The PDK used here is IHP SG13G2 with a modified .lib file: the timing, capacitance and power values were changed, while the .lef, .gds and wire RC files are unchanged. All results below are for the modified .lib, and differ from what the original PDK gives.

==> src/rtl/fetch_decode_queue.sv <==
// Fetch-to-decode instruction queue: accepts up to PushWidth sequential instructions per cycle
// and presents them one at a time through a registered output stage with stall and flush.
module fetch_decode_queue #(
  parameter int unsigned addressWidth            = 64,
  parameter int unsigned instructionWidth        = 32,
  parameter int unsigned instructionCounterWidth = 64,
  parameter int unsigned Depth                   = 8,
  parameter int unsigned PushWidth               = 2
) (
  input  logic                                   clock_i,
  input  logic                                   reset_i,
  input  logic                                   enable_i,
  input  logic [$clog2(PushWidth+1)-1:0]         pushCount_i,
  input  logic [PushWidth*instructionWidth-1:0]  instruction_i,
  input  logic [addressWidth-1:0]                instructionAddress_i,
  input  logic [instructionCounterWidth-1:0]     instructionMajId_i,
  input  logic                                   is64Bit_i,
  input  logic                                   stall_i,
  input  logic                                   flush_i,
  output logic                                   enable_o,
  output logic [instructionWidth-1:0]            instruction_o,
  output logic [addressWidth-1:0]                instructionAddress_o,
  output logic [instructionCounterWidth-1:0]     instructionMajId_o,
  output logic                                   is64Bit_o,
  output logic [$clog2(Depth+1)-1:0]             freeSlots_o,
  output logic                                   full_o,
  output logic                                   overflow_o
);

  localparam int unsigned PtrW = $clog2(Depth);
  localparam int unsigned CntW = $clog2(Depth+1);
  localparam int unsigned PcW  = $clog2(PushWidth+1);

  logic [instructionWidth-1:0]        instrMem [Depth];
  logic [addressWidth-1:0]            addrMem  [Depth];
  logic [instructionCounterWidth-1:0] idMem    [Depth];
  logic                               modeMem  [Depth];

  logic [PtrW-1:0] headPtr;
  logic [PtrW-1:0] tailPtr;
  logic [CntW-1:0] count;
  logic [CntW-1:0] countNext;
  logic [CntW-1:0] pushLanes;
  logic            pushValid;
  logic            canLoad;
  logic            pop;

  // Acceptance is judged against the registered free count, so a same-cycle pop never widens it.
  always_comb begin
    pushValid = enable_i && !flush_i && (pushCount_i != '0)
                && (pushCount_i <= PcW'(PushWidth))
                && (CntW'(pushCount_i) <= freeSlots_o);
    canLoad   = !stall_i || !enable_o;
    pop       = !flush_i && (count != '0) && canLoad;
    pushLanes = pushValid ? CntW'(pushCount_i) : '0;
    countNext = count + pushLanes - CntW'(pop);
  end

  // Entry storage; lane k gets sequential address and ID offsets.
  always_ff @(posedge clock_i) begin
    if (pushValid) begin
      for (int k = 0; k < int'(PushWidth); k++) begin
        if (PcW'(k) < pushCount_i) begin
          instrMem[tailPtr + PtrW'(k)] <= instruction_i[k*instructionWidth +: instructionWidth];
          addrMem[tailPtr + PtrW'(k)]  <= instructionAddress_i + addressWidth'(4 * k);
          idMem[tailPtr + PtrW'(k)]    <= instructionMajId_i + instructionCounterWidth'(k);
          modeMem[tailPtr + PtrW'(k)]  <= is64Bit_i;
        end
      end
    end
  end

  // Pointers, occupancy and the output register stage.
  always_ff @(posedge clock_i or negedge reset_i) begin
    if (!reset_i) begin
      headPtr              <= '0;
      tailPtr              <= '0;
      count                <= '0;
      freeSlots_o          <= CntW'(Depth);
      full_o               <= 1'b0;
      overflow_o           <= 1'b0;
      enable_o             <= 1'b0;
      instruction_o        <= '0;
      instructionAddress_o <= '0;
      instructionMajId_o   <= '0;
      is64Bit_o            <= 1'b0;
    end else if (flush_i) begin
      headPtr     <= '0;
      tailPtr     <= '0;
      count       <= '0;
      freeSlots_o <= CntW'(Depth);
      full_o      <= 1'b0;
      overflow_o  <= 1'b0;
      enable_o    <= 1'b0;
    end else begin
      overflow_o  <= enable_i && !pushValid;
      count       <= countNext;
      freeSlots_o <= CntW'(Depth) - countNext;
      full_o      <= (countNext == CntW'(Depth));
      if (pushValid) begin
        tailPtr <= tailPtr + PtrW'(pushCount_i);
      end
      if (pop) begin
        headPtr              <= headPtr + PtrW'(1);
        enable_o             <= 1'b1;
        instruction_o        <= instrMem[headPtr];
        instructionAddress_o <= addrMem[headPtr];
        instructionMajId_o   <= idMem[headPtr];
        is64Bit_o            <= modeMem[headPtr];
      end else if (canLoad) begin
        enable_o <= 1'b0;
      end
    end
  end

endmodule

==> config.mk <==
export PLATFORM = ihp-sg13g2
export DESIGN_NAME = fetch_decode_queue
export DESIGN_NICKNAME = d
export VERILOG_FILES = /design/src/rtl/fetch_decode_queue.sv
export SDC_FILE = /design/constraint.sdc
export NUM_CORES = 2
export LEC_CHECK = 0
export ABC_AREA = 1
export BUFFER_PORTS_ARGS = -buffer_cell sg13g2_buf_1
export CORE_MARGIN = 20
export CORE_UTILIZATION = 61
export DETAILED_ROUTE_END_ITERATION = 10
export LIB_FILES = /design/modified/sg13g2_stdcell_typ_1p20V_25C.lib
export PLACE_DENSITY = 0.88
export SYNTH_ARGS = -nofsm -noshare
export SYNTH_HDL_FRONTEND = slang
export SYNTH_SLANG_ARGS = --single-unit
==> constraint.sdc <==
create_clock -name clock_i -period 3.85 [get_ports clock_i]
set_clock_uncertainty 0.2 [all_clocks]
set_input_delay 0.385 -clock clock_i [delete_from_list [all_inputs] [get_ports clock_i]]
set_output_delay 0.385 -clock clock_i [all_outputs]
set_load 0.01 [all_outputs]
==> ihp-sg13g2_excerpts/config.mk <==
# From ihp-sg13g2/config.mk (excerpt)
# The design's config.mk overrides what is set with ?=.
export DONT_USE_CELLS += \
sg13g2_lgcp_1 \
sg13g2_sighold \
sg13g2_slgcp_1 \
sg13g2_dfrbp_2
export CORE_MARGIN ?= 17.5
export PLACE_DENSITY ?= 0.65
export MIN_ROUTING_LAYER    ?= Metal2
export MAX_ROUTING_LAYER    ?= Metal5
==> ihp-sg13g2_excerpts/tech.lef <==
# From ihp-sg13g2/lef/sg13g2_tech.lef (excerpt)
LAYER Metal2
  TYPE ROUTING ;
  DIRECTION VERTICAL ;
  PITCH 0.48 ;
  WIDTH 0.20 ;
END Metal2
LAYER Metal3
  TYPE ROUTING ;
  DIRECTION HORIZONTAL ;
  PITCH 0.42 ;
  WIDTH 0.20 ;
END Metal3
LAYER Metal4
  TYPE ROUTING ;
  DIRECTION VERTICAL ;
  PITCH 0.48 ;
  WIDTH 0.20 ;
END Metal4
LAYER Metal5
  TYPE ROUTING ;
  DIRECTION HORIZONTAL ;
  PITCH 0.42 ;
  WIDTH 0.20 ;
END Metal5
# From ihp-sg13g2/lef/sg13g2_stdcell.lef (excerpt)
SITE CoreSite
  CLASS CORE ;
  SIZE 0.48 BY 3.78 ;
END CoreSite
==> ihp-sg13g2_excerpts/setRC.tcl <==
# From ihp-sg13g2/setRC.tcl (excerpt)
# Resistance in kohm and capacitance in pF, per um of wire. Final timing uses extracted values instead.
set_layer_rc -layer Metal2 -resistance 2.53519E-03 -capacitance 1.69121E-04
set_layer_rc -layer Metal3 -resistance 1.54329E-03 -capacitance 1.82832E-04
set_layer_rc -layer Metal4 -resistance 6.31424E-04 -capacitance 1.66454E-04
set_layer_rc -layer Metal5 -resistance 6.84051E-04 -capacitance 8.57431E-05
set_wire_rc -signal -resistance 2.07259E-03 -capacitance 1.73072E-04
set_wire_rc -clock -resistance 2.48603E-03 -capacitance 1.44812E-04
==> ihp-sg13g2_excerpts/modified/cells.lib <==
/* modified .lib (not the original values) */
/* Excerpt of the modified library that the flow read. Cells: for some kinds of gate, the type with
   the most instances after synthesis. Some cells of the worst setup path after synthesis are
   included. Delay tables are given for some arcs of that path, cut to the rows and columns near its
   slews and loads. The other tables are samples, cut to their first index points. Everything else
   is left out. */
/* /design/modified/sg13g2_stdcell_typ_1p20V_25C.lib (modified) */
library (sg13g2_stdcell_typ_1p20V_25C) {
  delay_model : table_lookup;
  capacitive_load_unit (1,pf);
  leakage_power_unit : "1pW";
  time_unit : "1ns";
  voltage_unit : "1V";
  input_threshold_pct_fall : 50;
  input_threshold_pct_rise : 50;
  nom_voltage : 1.2;
  output_threshold_pct_fall : 50;
  output_threshold_pct_rise : 50;
  slew_lower_threshold_pct_fall : 20;
  slew_lower_threshold_pct_rise : 20;
  slew_upper_threshold_pct_fall : 80;
  slew_upper_threshold_pct_rise : 80;
  power_lut_template (POWER_7x7ds1) {
    variable_1 : input_transition_time;
    variable_2 : total_output_net_capacitance;
  }
  lu_table_template (TIMING_DELAY_7x7ds1) {
    variable_1 : input_net_transition;
    variable_2 : total_output_net_capacitance;
  }
  power_lut_template (passive_POWER_7x1ds1) {
    variable_1 : input_transition_time;
  }
  cell (sg13g2_a22oi_1) {
    area : 10.8486;
    cell_leakage_power : 188.856;
    pin (Y) {
      direction : "output";
      function : "!((A1*A2)+(B1*B2))";
      max_capacitance : 0.3;
      timing () {
        related_pin : "A1";
        timing_sense : negative_unate;
        timing_type : combinational;
        cell_rise (TIMING_DELAY_7x7ds1) {
          index_1 ("0.0186, 0.0966, 0.174");
          index_2 ("0.001, 0.0234, 0.039");
          values ( \
            "0.039475, 0.135452, 0.201291", \
            "0.0598804, 0.159765, 0.225877", \
            "0.0720149, 0.180003, 0.246706" \
          );
        }
      }
      internal_power () {
        related_pin : "B2";
        rise_power (POWER_7x7ds1) {
          index_1 ("0.0186, 0.0966");
          index_2 ("0.001, 0.0234");
          values ( \
            "0.0027888, 0.00305214", \
            "0.00250341, 0.00280845" \
          );
        }
      }
    }
    pin (A1) {
      direction : "input";
      capacitance : 0.00254496;
      rise_capacitance : 0.00252607;
      fall_capacitance : 0.00256385;
    }
    pin (A2) {
      direction : "input";
      capacitance : 0.00253847;
      rise_capacitance : 0.00258059;
      fall_capacitance : 0.00249635;
    }
    pin (B1) {
      direction : "input";
      capacitance : 0.00249105;
      rise_capacitance : 0.00260354;
      fall_capacitance : 0.00237857;
    }
    pin (B2) {
      direction : "input";
      capacitance : 0.00247262;
      rise_capacitance : 0.00252461;
      fall_capacitance : 0.00242064;
    }
  }
  cell (sg13g2_and2_1) {
    area : 9.072;
    cell_leakage_power : 156.875;
    pin (X) {
      direction : "output";
      function : "(A*B)";
      max_capacitance : 0.3;
      timing () {
        related_pin : "A";
        timing_sense : positive_unate;
        timing_type : combinational;
        cell_rise (TIMING_DELAY_7x7ds1) {
          index_1 ("0.0186, 0.0966, 0.174");
          index_2 ("0.001, 0.0234");
          values ( \
            "0.0702754, 0.143187", \
            "0.104396, 0.17834", \
            "0.126788, 0.201607" \
          );
        }
      }
    }
    pin (A) {
      direction : "input";
      capacitance : 0.00239001;
      rise_capacitance : 0.00239171;
      fall_capacitance : 0.0023883;
    }
    pin (B) {
      direction : "input";
      capacitance : 0.00238395;
      rise_capacitance : 0.00243413;
      fall_capacitance : 0.00233378;
    }
  }
  cell (sg13g2_buf_1) {
    area : 7.2576;
    cell_leakage_power : 103.698;
    pin (X) {
      direction : "output";
      function : "A";
      max_capacitance : 0.3;
    }
    pin (A) {
      direction : "input";
      capacitance : 0.00167491;
      rise_capacitance : 0.00169662;
      fall_capacitance : 0.0016532;
    }
  }
  cell (sg13g2_buf_4) {
    area : 14.5152;
    pin (X) {
      direction : "output";
      function : "A";
      max_capacitance : 1.2;
      timing () {
        related_pin : "A";
        timing_sense : positive_unate;
        timing_type : combinational;
        cell_rise (TIMING_DELAY_7x7ds1) {
          index_1 ("0.0186, 0.0966");
          index_2 ("0.001, 0.0936");
          values ( \
            "0.0736972, 0.152331", \
            "0.117064, 0.196928" \
          );
        }
        cell_fall (TIMING_DELAY_7x7ds1) {
          index_1 ("0.0186, 0.0966, 0.174");
          index_2 ("0.001, 0.0936, 0.156");
          values ( \
            "0.0649424, 0.131712, 0.168541", \
            "0.103839, 0.171657, 0.20865", \
            "0.129506, 0.199494, 0.236453" \
          );
        }
      }
    }
    pin (A) {
      direction : "input";
      capacitance : 0.00273959;
      rise_capacitance : 0.00285581;
      fall_capacitance : 0.00262338;
    }
  }
  cell (sg13g2_buf_8) {
    area : 23.5872;
    pin (X) {
      direction : "output";
      function : "A";
      max_capacitance : 2.4;
      timing () {
        related_pin : "A";
        timing_sense : positive_unate;
        timing_type : combinational;
        cell_rise (TIMING_DELAY_7x7ds1) {
          index_1 ("0.0186, 0.0966, 0.174");
          index_2 ("0.001, 0.1872, 0.312");
          values ( \
            "0.0581052, 0.133859, 0.179481", \
            "0.0974256, 0.174403, 0.21987", \
            "0.123007, 0.202026, 0.247395" \
          );
        }
      }
    }
    pin (A) {
      direction : "input";
      capacitance : 0.00633868;
      rise_capacitance : 0.00644455;
      fall_capacitance : 0.00623281;
    }
  }
  cell (sg13g2_dfrbpq_1) {
    area : 48.9888;
    cell_leakage_power : 750.459;
    pin (Q) {
      direction : "output";
      function : "IQ";
      max_capacitance : 0.3;
      timing () {
        related_pin : "CLK";
        timing_sense : non_unate;
        timing_type : rising_edge;
        cell_rise (TIMING_DELAY_7x7ds1) {
          index_1 ("0.0186, 0.0966, 0.174");
          index_2 ("0.001, 0.0234");
          values ( \
            "0.110982, 0.157305", \
            "0.137657, 0.184388", \
            "0.155882, 0.202527" \
          );
        }
      }
    }
    pin (CLK) {
      direction : "input";
      capacitance : 0.00249271;
      rise_capacitance : 0.00267242;
      fall_capacitance : 0.00228306;
      internal_power () {
        rise_power (passive_POWER_7x1ds1) {
          index_1 ("0.0186, 0.0966");
          values ( \
            "0.00972118, 0.00938124" \
          );
        }
      }
    }
    pin (D) {
      direction : "input";
      capacitance : 0.00127766;
      rise_capacitance : 0.00126858;
      fall_capacitance : 0.00128675;
    }
    pin (RESET_B) {
      direction : "input";
      capacitance : 0.00457799;
      rise_capacitance : 0.00458693;
      fall_capacitance : 0.00457054;
    }
    ff (IQ,IQN) {
      clear : "RESET_B'";
      clocked_on : "CLK";
      next_state : "D";
    }
  }
  cell (sg13g2_inv_1) {
    area : 5.4432;
    cell_leakage_power : 54.8128;
    pin (Y) {
      direction : "output";
      function : "!(A)";
      max_capacitance : 0.3;
      timing () {
        related_pin : "A";
        timing_sense : negative_unate;
        timing_type : combinational;
        cell_rise (TIMING_DELAY_7x7ds1) {
          index_1 ("0.0186, 0.0966");
          index_2 ("0.001, 0.0234");
          values ( \
            "0.0135727, 0.056032", \
            "0.02629, 0.0840701" \
          );
        }
      }
    }
    pin (A) {
      direction : "input";
      capacitance : 0.00295347;
      rise_capacitance : 0.00300678;
      fall_capacitance : 0.00290018;
    }
  }
  cell (sg13g2_mux2_1) {
    area : 18.144;
    cell_leakage_power : 359.655;
    pin (X) {
      direction : "output";
      function : "(!S*A0)+(S*A1)";
      max_capacitance : 0.3;
      timing () {
        related_pin : "A0";
        timing_sense : positive_unate;
        timing_type : combinational;
        cell_rise (TIMING_DELAY_7x7ds1) {
          index_1 ("0.0186, 0.0966");
          index_2 ("0.001, 0.0234");
          values ( \
            "0.0699862, 0.132546", \
            "0.101446, 0.1643" \
          );
        }
      }
    }
    pin (A0) {
      direction : "input";
      capacitance : 0.00289177;
      rise_capacitance : 0.00293593;
      fall_capacitance : 0.0028476;
    }
    pin (A1) {
      direction : "input";
      capacitance : 0.00299999;
      rise_capacitance : 0.00304398;
      fall_capacitance : 0.00295601;
    }
    pin (S) {
      direction : "input";
      capacitance : 0.00525232;
      rise_capacitance : 0.00530045;
      fall_capacitance : 0.00520419;
    }
  }
  cell (sg13g2_nand2_1) {
    area : 7.2576;
    cell_leakage_power : 124.306;
    pin (Y) {
      direction : "output";
      function : "!(A*B)";
      max_capacitance : 0.3;
      timing () {
        related_pin : "A";
        timing_sense : negative_unate;
        timing_type : combinational;
        cell_fall (TIMING_DELAY_7x7ds1) {
          index_1 ("0.0186, 0.0966");
          index_2 ("0.001, 0.0234");
          values ( \
            "0.0244209, 0.100555", \
            "0.0428743, 0.134135" \
          );
        }
      }
    }
    pin (A) {
      direction : "input";
      capacitance : 0.00236646;
      rise_capacitance : 0.00240066;
      fall_capacitance : 0.00233226;
    }
    pin (B) {
      direction : "input";
      capacitance : 0.00244206;
      rise_capacitance : 0.00253874;
      fall_capacitance : 0.00234536;
    }
  }
  cell (sg13g2_nor2_1) {
    area : 7.2576;
    cell_leakage_power : 84.582;
    pin (Y) {
      direction : "output";
      function : "!(A+B)";
      max_capacitance : 0.3;
    }
    pin (A) {
      direction : "input";
      capacitance : 0.00228051;
      rise_capacitance : 0.00225914;
      fall_capacitance : 0.00230189;
    }
    pin (B) {
      direction : "input";
      capacitance : 0.00218929;
      rise_capacitance : 0.00224458;
      fall_capacitance : 0.00213401;
    }
  }
  cell (sg13g2_nor2b_2) {
    area : 12.7008;
    pin (Y) {
      direction : "output";
      function : "!(A+!B_N)";
      max_capacitance : 0.6;
      timing () {
        related_pin : "A";
        timing_sense : negative_unate;
        timing_type : combinational;
        cell_rise (TIMING_DELAY_7x7ds1) {
          index_1 ("0.0186, 0.0966");
          index_2 ("0.001, 0.0468");
          values ( \
            "0.0264208, 0.143549", \
            "0.0441226, 0.173929" \
          );
        }
      }
    }
    pin (A) {
      direction : "input";
      capacitance : 0.00425374;
      rise_capacitance : 0.00437098;
      fall_capacitance : 0.0041365;
    }
    pin (B_N) {
      direction : "input";
      capacitance : 0.00201035;
      rise_capacitance : 0.00204376;
      fall_capacitance : 0.00197694;
    }
  }
  cell (sg13g2_o21ai_1) {
    area : 9.072;
    cell_leakage_power : 157.034;
    pin (Y) {
      direction : "output";
      function : "!((A1+A2)*B1)";
      max_capacitance : 0.3;
      timing () {
        related_pin : "A1";
        timing_sense : negative_unate;
        timing_type : combinational;
        cell_rise (TIMING_DELAY_7x7ds1) {
          index_1 ("0.0186, 0.0966, 0.174");
          index_2 ("0.001, 0.0234");
          values ( \
            "0.05481, 0.183374", \
            "0.0781856, 0.209946", \
            "0.0933849, 0.232687" \
          );
        }
      }
      internal_power () {
        related_pin : "B1";
        rise_power (POWER_7x7ds1) {
          index_1 ("0.0186, 0.0966");
          index_2 ("0.001, 0.0234");
          values ( \
            "0.0017434, 0.00227209", \
            "0.00158552, 0.00202911" \
          );
        }
      }
    }
    pin (A1) {
      direction : "input";
      capacitance : 0.00236009;
      rise_capacitance : 0.00242493;
      fall_capacitance : 0.00229524;
    }
    pin (A2) {
      direction : "input";
      capacitance : 0.00233842;
      rise_capacitance : 0.00246928;
      fall_capacitance : 0.00220756;
    }
    pin (B1) {
      direction : "input";
      capacitance : 0.00224674;
      rise_capacitance : 0.00230973;
      fall_capacitance : 0.00218375;
    }
  }
  cell (sg13g2_or2_1) {
    area : 9.072;
    cell_leakage_power : 117.193;
    pin (X) {
      direction : "output";
      function : "(A+B)";
      max_capacitance : 0.3;
      timing () {
        related_pin : "A";
        timing_sense : positive_unate;
        timing_type : combinational;
        cell_rise (TIMING_DELAY_7x7ds1) {
          index_1 ("0.0186, 0.0966, 0.174");
          index_2 ("0.001, 0.0234");
          values ( \
            "0.0603124, 0.130905", \
            "0.100078, 0.17123", \
            "0.125722, 0.197804" \
          );
        }
      }
    }
    pin (A) {
      direction : "input";
      capacitance : 0.00190094;
      rise_capacitance : 0.00189366;
      fall_capacitance : 0.00190821;
    }
    pin (B) {
      direction : "input";
      capacitance : 0.00176878;
      rise_capacitance : 0.0018087;
      fall_capacitance : 0.00172886;
    }
  }
  cell (sg13g2_tiehi) {
    area : 7.2576;
    cell_leakage_power : 55.1628;
    pin (L_HI) {
      direction : "output";
      function : "1";
    }
  }
  cell (sg13g2_xnor2_1) {
    area : 14.5152;
    cell_leakage_power : 214.244;
    pin (Y) {
      direction : "output";
      function : "!(A^B)";
      max_capacitance : 0.3;
      timing () {
        related_pin : "A";
        timing_sense : non_unate;
        timing_type : combinational;
        cell_rise (TIMING_DELAY_7x7ds1) {
          index_1 ("0.0186, 0.0966");
          index_2 ("0.001, 0.0234");
          values ( \
            "0.0451488, 0.154724", \
            "0.0680084, 0.181424" \
          );
        }
      }
    }
    pin (A) {
      direction : "input";
      capacitance : 0.00607153;
      rise_capacitance : 0.00610738;
      fall_capacitance : 0.00603569;
    }
    pin (B) {
      direction : "input";
      capacitance : 0.00549537;
      rise_capacitance : 0.00551838;
      fall_capacitance : 0.00547237;
    }
  }
}
# results with the modified .lib
Word level (Yosys, flattened, before mapping)
Memories as Yosys holds them, arrays and structs flattened. A register that Yosys moved wholly into a read port is not among the register bits.
Cells that the tools add are included.
- $add $sub $neg: 8
- magnitude comparators: 4
- equal/unequal tests: 1
- muxes and demuxes: 18
- bitwise logic cells: 1
- reductions and logical operators: 22
- operators with widths (operator ; count):
    $add A64 B1 Y64 const B ; 1
    $add A64 B3 Y64 const B ; 1
    $mux W3 ; 4
    $mux W1 ; 11
    $logic_not A1 Y1 ; 8
    $mux W4 ; 2
    $logic_and A1 B1 Y1 ; 7
    $add A3 B1 Y3 const B ; 2
    $reduce_bool A2 Y1 ; 3
    $add A4 B2 Y4 ; 1
    $eq A4 B4 Y1 const B ; 1
    $le A2 B4 Y1 ; 1
    $lt A1 B2 Y1 const A ; 2
    $reduce_bool A4 Y1 ; 1
    $sub A4 B1 Y4 ; 1
    $sub A4 B4 Y4 const A ; 1
    $add A3 B2 Y3 ; 1
    $reduce_bool A3 Y1 ; 1
    $le A2 B2 Y1 const B ; 1
    $mux W2 ; 1
    $reduce_and A2 Y1 ; 1
    $logic_or A1 B1 Y1 ; 1
    $not A1 Y1 ; 1
- register bits after elaboration: 17
- bits in writable memories: 1288
- input bits: 200
- memories: 4
- memory list (name ; words ; width ; read ports ; clocked after memory_dff ; wr ports ; line ; source):
    addrMem ; 8 ; 64 ; 1 ; 1 ; 2 ; 35 ; logic [addressWidth-1:0] addrMem [Depth];
    idMem ; 8 ; 64 ; 1 ; 1 ; 2 ; 36 ; logic [instructionCounterWidth-1:0] idMem [Depth];
    instrMem ; 8 ; 32 ; 1 ; 1 ; 2 ; 34 ; logic [instructionWidth-1:0] instrMem [Depth];
    modeMem ; 8 ; 1 ; 1 ; 1 ; 2 ; 37 ; logic modeMem [Depth];

Longest topological paths before layout
- word-level depth: 10
- gate-level depth with buffers: 38
- mapped depth without buffers: 29

Least setup slack after synthesis
No wires, ideal clock.
- path kind: input to register
- from: in instructionMajId_i[1]
- to: mem idMem[4][62]
- data arrival time: 2.552 ns
- path slack: 1.016 ns
- stages: 30
- buffers on the path: 11
- cells stage by stage: buf_8 nand2_1 nor3_2 nand4_1 buf_4 nor3_1 nand4_1 buf_8 nor3_2 nand4_1 buf_4 nor3_2 buf_4 nand4_1 buf_4 nor3_2 buf_4 nand4_1 buf_4 nor2b_2 buf_4 nand4_1 nor2b_2 buf_4 nand3_1 nand2_1 buf_8 nand3_1 nand2_1 nand2_1
- RTL lines (element ; line ; source):
    start: declaration ; 16 ; input logic [instructionCounterWidth-1:0] instructionMajId_i,
    end: declaration ; 36 ;

The excerpt's cells in the synthesized netlist
- instances and area (cell ; count ; area (um^2)):
    o21ai_1 ; 2529 ; 22943.1
    dfrbpq_1 ; 1465 ; 71768.6
    inv_1 ; 1266 ; 6891.1
    buf_1 ; 962 ; 6981.8
    a22oi_1 ; 815 ; 8841.6
    nand2_1 ; 794 ; 5762.5
    nor2_1 ; 124 ; 899.9
    xnor2_1 ; 38 ; 551.6
    buf_8 ; 30 ; 707.6
    buf_4 ; 22 ; 319.3
    mux2_1 ; 10 ; 181.4
    and2_1 ; 8 ; 72.6
    nor2b_2 ; 2 ; 25.4
    or2_1 ; 1 ; 9.1
    tiehi ; 1 ; 7.3
    other types (22) ; 1534 ; 16701.6
    all cells ; 9601 ; 142664.5

Worst setup path after synthesis, arc by arc
No wires, ideal clock.
- path kind: input to register
- input arrival: 0.3850 ns
- arc by arc (cell ; timing arc ; edge in and out ; slew at the input (ns) ; load (pF) ; cell delay (ns) ; arrival at the output (ns)):
    buf_8 ; A->X ; rise->rise ; 0.0000 ; 0.0232 ; 0.0577 ; 0.4427
    nand2_1 ; B->Y ; rise->fall ; 0.0252 ; 0.0124 ; 0.0690 ; 0.5117
    nor3_2 ; C->Y ; fall->rise ; 0.0658 ; 0.0132 ; 0.1001 ; 0.6118
    nand4_1 ; A->Y ; rise->fall ; 0.1059 ; 0.0026 ; 0.0803 ; 0.6921
    buf_4 ; A->X ; fall->fall ; 0.0651 ; 0.0121 ; 0.0962 ; 0.7883
    nor3_1 ; C->Y ; fall->rise ; 0.0271 ; 0.0083 ; 0.1063 ; 0.8946
    nand4_1 ; A->Y ; rise->fall ; 0.1226 ; 0.0062 ; 0.1086 ; 1.0033
    buf_8 ; A->X ; fall->fall ; 0.0961 ; 0.0130 ; 0.1084 ; 1.1117
    nor3_2 ; C->Y ; fall->rise ; 0.0242 ; 0.0054 ; 0.0583 ; 1.1700
    nand4_1 ; A->Y ; rise->fall ; 0.0608 ; 0.0026 ; 0.0685 ; 1.2385
    buf_4 ; A->X ; fall->fall ; 0.0598 ; 0.0131 ; 0.0942 ; 1.3328
    nor3_2 ; C->Y ; fall->rise ; 0.0276 ; 0.0029 ; 0.0494 ; 1.3821
    [6 not listed] ; -- ; -- ; -- ; -- ; -- ; --
    buf_4 ; A->X ; fall->fall ; 0.0585 ; 0.0140 ; 0.0943 ; 1.9449
    nor2b_2 ; A->Y ; fall->rise ; 0.0283 ; 0.0029 ; 0.0334 ; 1.9784
    buf_4 ; A->X ; rise->rise ; 0.0274 ; 0.0126 ; 0.0884 ; 2.0668
    nand4_1 ; A->Y ; rise->fall ; 0.0317 ; 0.0065 ; 0.0856 ; 2.1523
    nor2b_2 ; A->Y ; fall->rise ; 0.0886 ; 0.0029 ; 0.0475 ; 2.1998
    buf_4 ; A->X ; rise->rise ; 0.0376 ; 0.0175 ; 0.0984 ; 2.2982
    nand3_1 ; A->Y ; rise->fall ; 0.0370 ; 0.0023 ; 0.0471 ; 2.3453
    nand2_1 ; A->Y ; fall->rise ; 0.0386 ; 0.0064 ; 0.0365 ; 2.3818
    buf_8 ; A->X ; rise->rise ; 0.0395 ; 0.0144 ; 0.0741 ; 2.4559
    nand3_1 ; A->Y ; rise->fall ; 0.0226 ; 0.0023 ; 0.0432 ; 2.4992
    nand2_1 ; A->Y ; fall->rise ; 0.0383 ; 0.0024 ; 0.0262 ; 2.5254
    nand2_1 ; A->Y ; rise->fall ; 0.0216 ; 0.0013 ; 0.0261 ; 2.5515
- data arrival time: 2.5515 ns
- required time: 3.5671 ns
- path slack: 1.0156 ns

# results with the modified .lib
==> flow_summary.ini <==
[timing]
worst_pin_slew_ns = 0.640
rsz0062_at_grt = no
clock.fmax_mhz = 261
hold_viol = 0
post-route-period-util_pct = 99.5
slew_viol_final = 0
finalSetupViolations = 0
relSlewSlack_pct = 74.5
finalSetupTns_ns = 0
drv_fanout = 1
period_minus_slack_ns = 3.83

[route]
drc = 0
avgViaCountPerCell = 7.08
drt_wl_total_um = 420000
wl_per_cell_um = 35.5
ant_nets = 0
drt-pass1-iter-count = 6
vias = 83800
drtIter0Drc = 9354

[setup_path]
max_stage_delay_ns = 0.45
crit_path_end_kind = flip-flop
arrival_ns = 3.97
timing.rr.start = count[0]
crit_type = in2reg
reg2reg_to = instrMem[0][4]
start_kind = input pin
startpoint = instructionMajId_i[2]
path_delay_family = simple AND/OR/NAND/NOR gates
rrSetupSlack_ns = 0.67
cpMaxStageDelayCell = dlygate4sd3_1
path_buf_inv = 7
critPathMaxFanout = 8
cp_cell_sequence = buf_1 -> dlygate4sd3_1 -> inv_4 -> nor3_2 -> nand4_1 -> nor3_1 -> nand4_1 -> buf_2 -> nor3_2 -> nand4_1 -> nor3_2 -> nand4_1 -> buf_2 -> nor3_2 -> nand4_1 -> buf_2 -> nor2b_2 -> nand4_1 -> nor2b_2 -> nand2_1 -> o21ai_1 -> nand2_2 -> a22oi_1 -> dlygate4sd3_1
crit_required_ns = 3.99
path_depth = 24
rr_worst_depth = 16
cp_common_cell = nand4_1

[clocking]
numCtsBuffers = 233
cts-root-buf = buf_16
clk_latency_ns = 0.42
cts_resized = 0
clk_pin_slew_worst_paths_ns = 0.03
cts_tree = done
cts.sinks = 1465
htreeDepth = 5
cts_buffer_depth = 4

[power]
p_leak_nw = 5660
clock_power_share_pct = 23.7
p_int_mw = 31.5
swShare_pct = 26.2
powerDensity_nw_per_um2 = 255
p_seq_share_pct = 56.0
p_comb_share_pct = 20.3
switchingPower_mw = 11.2
ir_drop_mv = 7.79

[finish]
fin_util_pct = 72.0
n_antenna_cell = 0
final_nets = 12000
area_growth_pct = 17.1
drive_above_1_share_pct = 2.90

[floorplanning]
core_um2 = 232000
top_level_ports = 368
dieArea_um2 = 274000
start_util_pct = 61.5
die_y_um = 524
die_w_um = 524
n_tap_cell = 0
rows = 127

[min_path]
hp-start = idMem[7][8]
min_to = idMem[7][8]
min_path_type = reg2reg
hold_depth = 2

[synthesis]
ys_types = 37
ys_seq_area_share_pct = 50.3
syn-cell-area_um2 = 143000
ys_seq_elements = 1465
synth_cells = 9601
syn_avg_cell_area_um2 = 14.9
ys.flop_type = dfrbpq_1
yosysWarningCount = 1

[global_route]
antenna_found_initial = 3
grt_pass1_wl_um = 613000
grt.total_usage_pct = 19.0
grt_max_degree = 17
grt_pass1_vias = 77500
grt-ovfl-total = 0

[flow_run]
maxCapViolations = 0

[placed_design]
post-dp-hpwl_um = 302000
io_buffers = 367
gp_congestion = 0.545

[status]
status = finished, violations left
violations = max-fanout violations
[how the worst max path moves through the flow]
stage                                  to  slack (ns)
after floorplan              idMem[4][62]        1.02
after global placement       idMem[0][57]        0.23
after detailed placement     idMem[1][57]        0.02
after CTS                    idMem[5][60]        0.02
after global routing      instrMem[0][26]        0.01
final                        idMem[5][60]        0.02
[power by group through the flow]
stage,clock network (mW),registers [mW],logic [mW]
6_report,10.1,23.9,8.68
5_1_grt,10.5,24.1,9.60
4_1_cts,9.91,23.8,8.33
3_5_place_dp,0,23.9,8.03
3_3_place_gp,0,23.8,7.66
2_1_floorplan,0,23.7,5.05
[worst reg2reg max path, stage by stage, from the launching register on]
cell and delay [ns]:
dfrbpq_1 0.15, inv_1 0.04, o21ai_1 0.07, nand2_1 0.13, nor2_1 0.13, nand2_1 0.07, nor2_1 0.17, inv_1 0.18
nor2_1 0.11, buf_1 0.26, buf_1 0.35, buf_1 0.23, buf_1 0.25, buf_1 0.23, a22oi_1 0.06, dlygate4sd3_1 0.41
o21ai_1 0.04
[through the flow]
| step | hold slack (ns) | cells | power, mW | instance area, µm² | setup WS (ns) |
|---|---|---|---|---|---|
| floorplan | -0.0185 | 10900 | 28.7 | 152000 | 1.02 |
| global placement | -0.0108 | 11400 | 31.4 | 153000 | 0.235 |
| detailed placement | -0.00861 | 11400 | 31.9 | 153000 | 0.0186 |
| CTS | 0.000333 | 11800 | 42.1 | 167000 | 0.0229 |
| global route | 0.00360 | 11800 | 44.2 | 167000 | 0.0103 |
| finish | 0.00183 | 11800 | 42.7 | 167000 | 0.0202 |
[synthesized netlist by cell type, types with 38 or more instances]
library cell / n / area, µm²
a21oi_1: 569 / 5160
a221oi_1: 73 / 1060
a22oi_1: 815 / 8840
buf_1: 962 / 6980
buf_16: 57 / 2590
dfrbpq_1: 1465 / 71800
inv_1: 1266 / 6890
nand2_1: 794 / 5760
nand2b_1: 108 / 980
nand3_1: 524 / 4750
nor2_1: 124 / 900
o21ai_1: 2529 / 22900
xnor2_1: 38 / 552
[cell families (layout without fill, tap and decap cells)]
logic type,after synthesis,after routing,share of synthesized area (%)
buffers and inverters,2398,3335,12.6
multiplexers,10,10,0.127
flip-flops,1465,1465,50.3
XOR/XNOR,42,42,0.427
AO/OA/AOI/OAI,4020,4020,26.9
other,1,1288,0.00509
AND/OR/NAND/NOR,1665,1665,9.55
[layout by cell type, fill, tap and decap left out, drive strengths merged, types with 213 or more instances in the layout]
cell,netlist,final
nand3,524,524
dfrbpq,1465,1465
a22oi,815,815
tiehi,1,1288
dlygate4sd3,0,213
nand2,812,812
buf,1103,1828
o21ai,2529,2529
a21oi,569,569
inv,1294,1294
[sequential cells by signal, summed over array words and instances, names as in the netlist]
name,count
addrMem,512
count,4
enable_o,1
freeSlots_o,3
full_o,1
headPtr,3
idMem,512
instrMem,256
instructionAddress_o,64
instructionMajId_o,64
instruction_o,32
is64Bit_o,1
modeMem,8
overflow_o,1
tailPtr,3
[layout make-up]
class	count	area [µm²]
multi-input cells	5737	52900
repair buffers	1797	15000
flip-flops and latches	1465	71800
clock buffers	244	11000
tie cells	1288	9350
fillers	9809	64900
inverters	1294	7140
[timing repair]
item | CTS | global route
setup buffers | 0 | 10
setup endpoints to repair | 0 | 3
hold buffers | 213 | 0
endpoints found under the hold margin | 583 | 0
[metal layers]
| layer | wire length [µm] | global-route usage, % | part of all wire (%) |
|---|---|---|---|
| Metal5 | 4380 | 0.254 | 1.0 |
| Metal4 | 62500 | 3.42 | 15 |
| Metal3 | 177000 | 29.1 | 42 |
| Metal2 | 176000 | 45.0 | 42 |
Note: power is estimated with default switching activity, not from simulation.
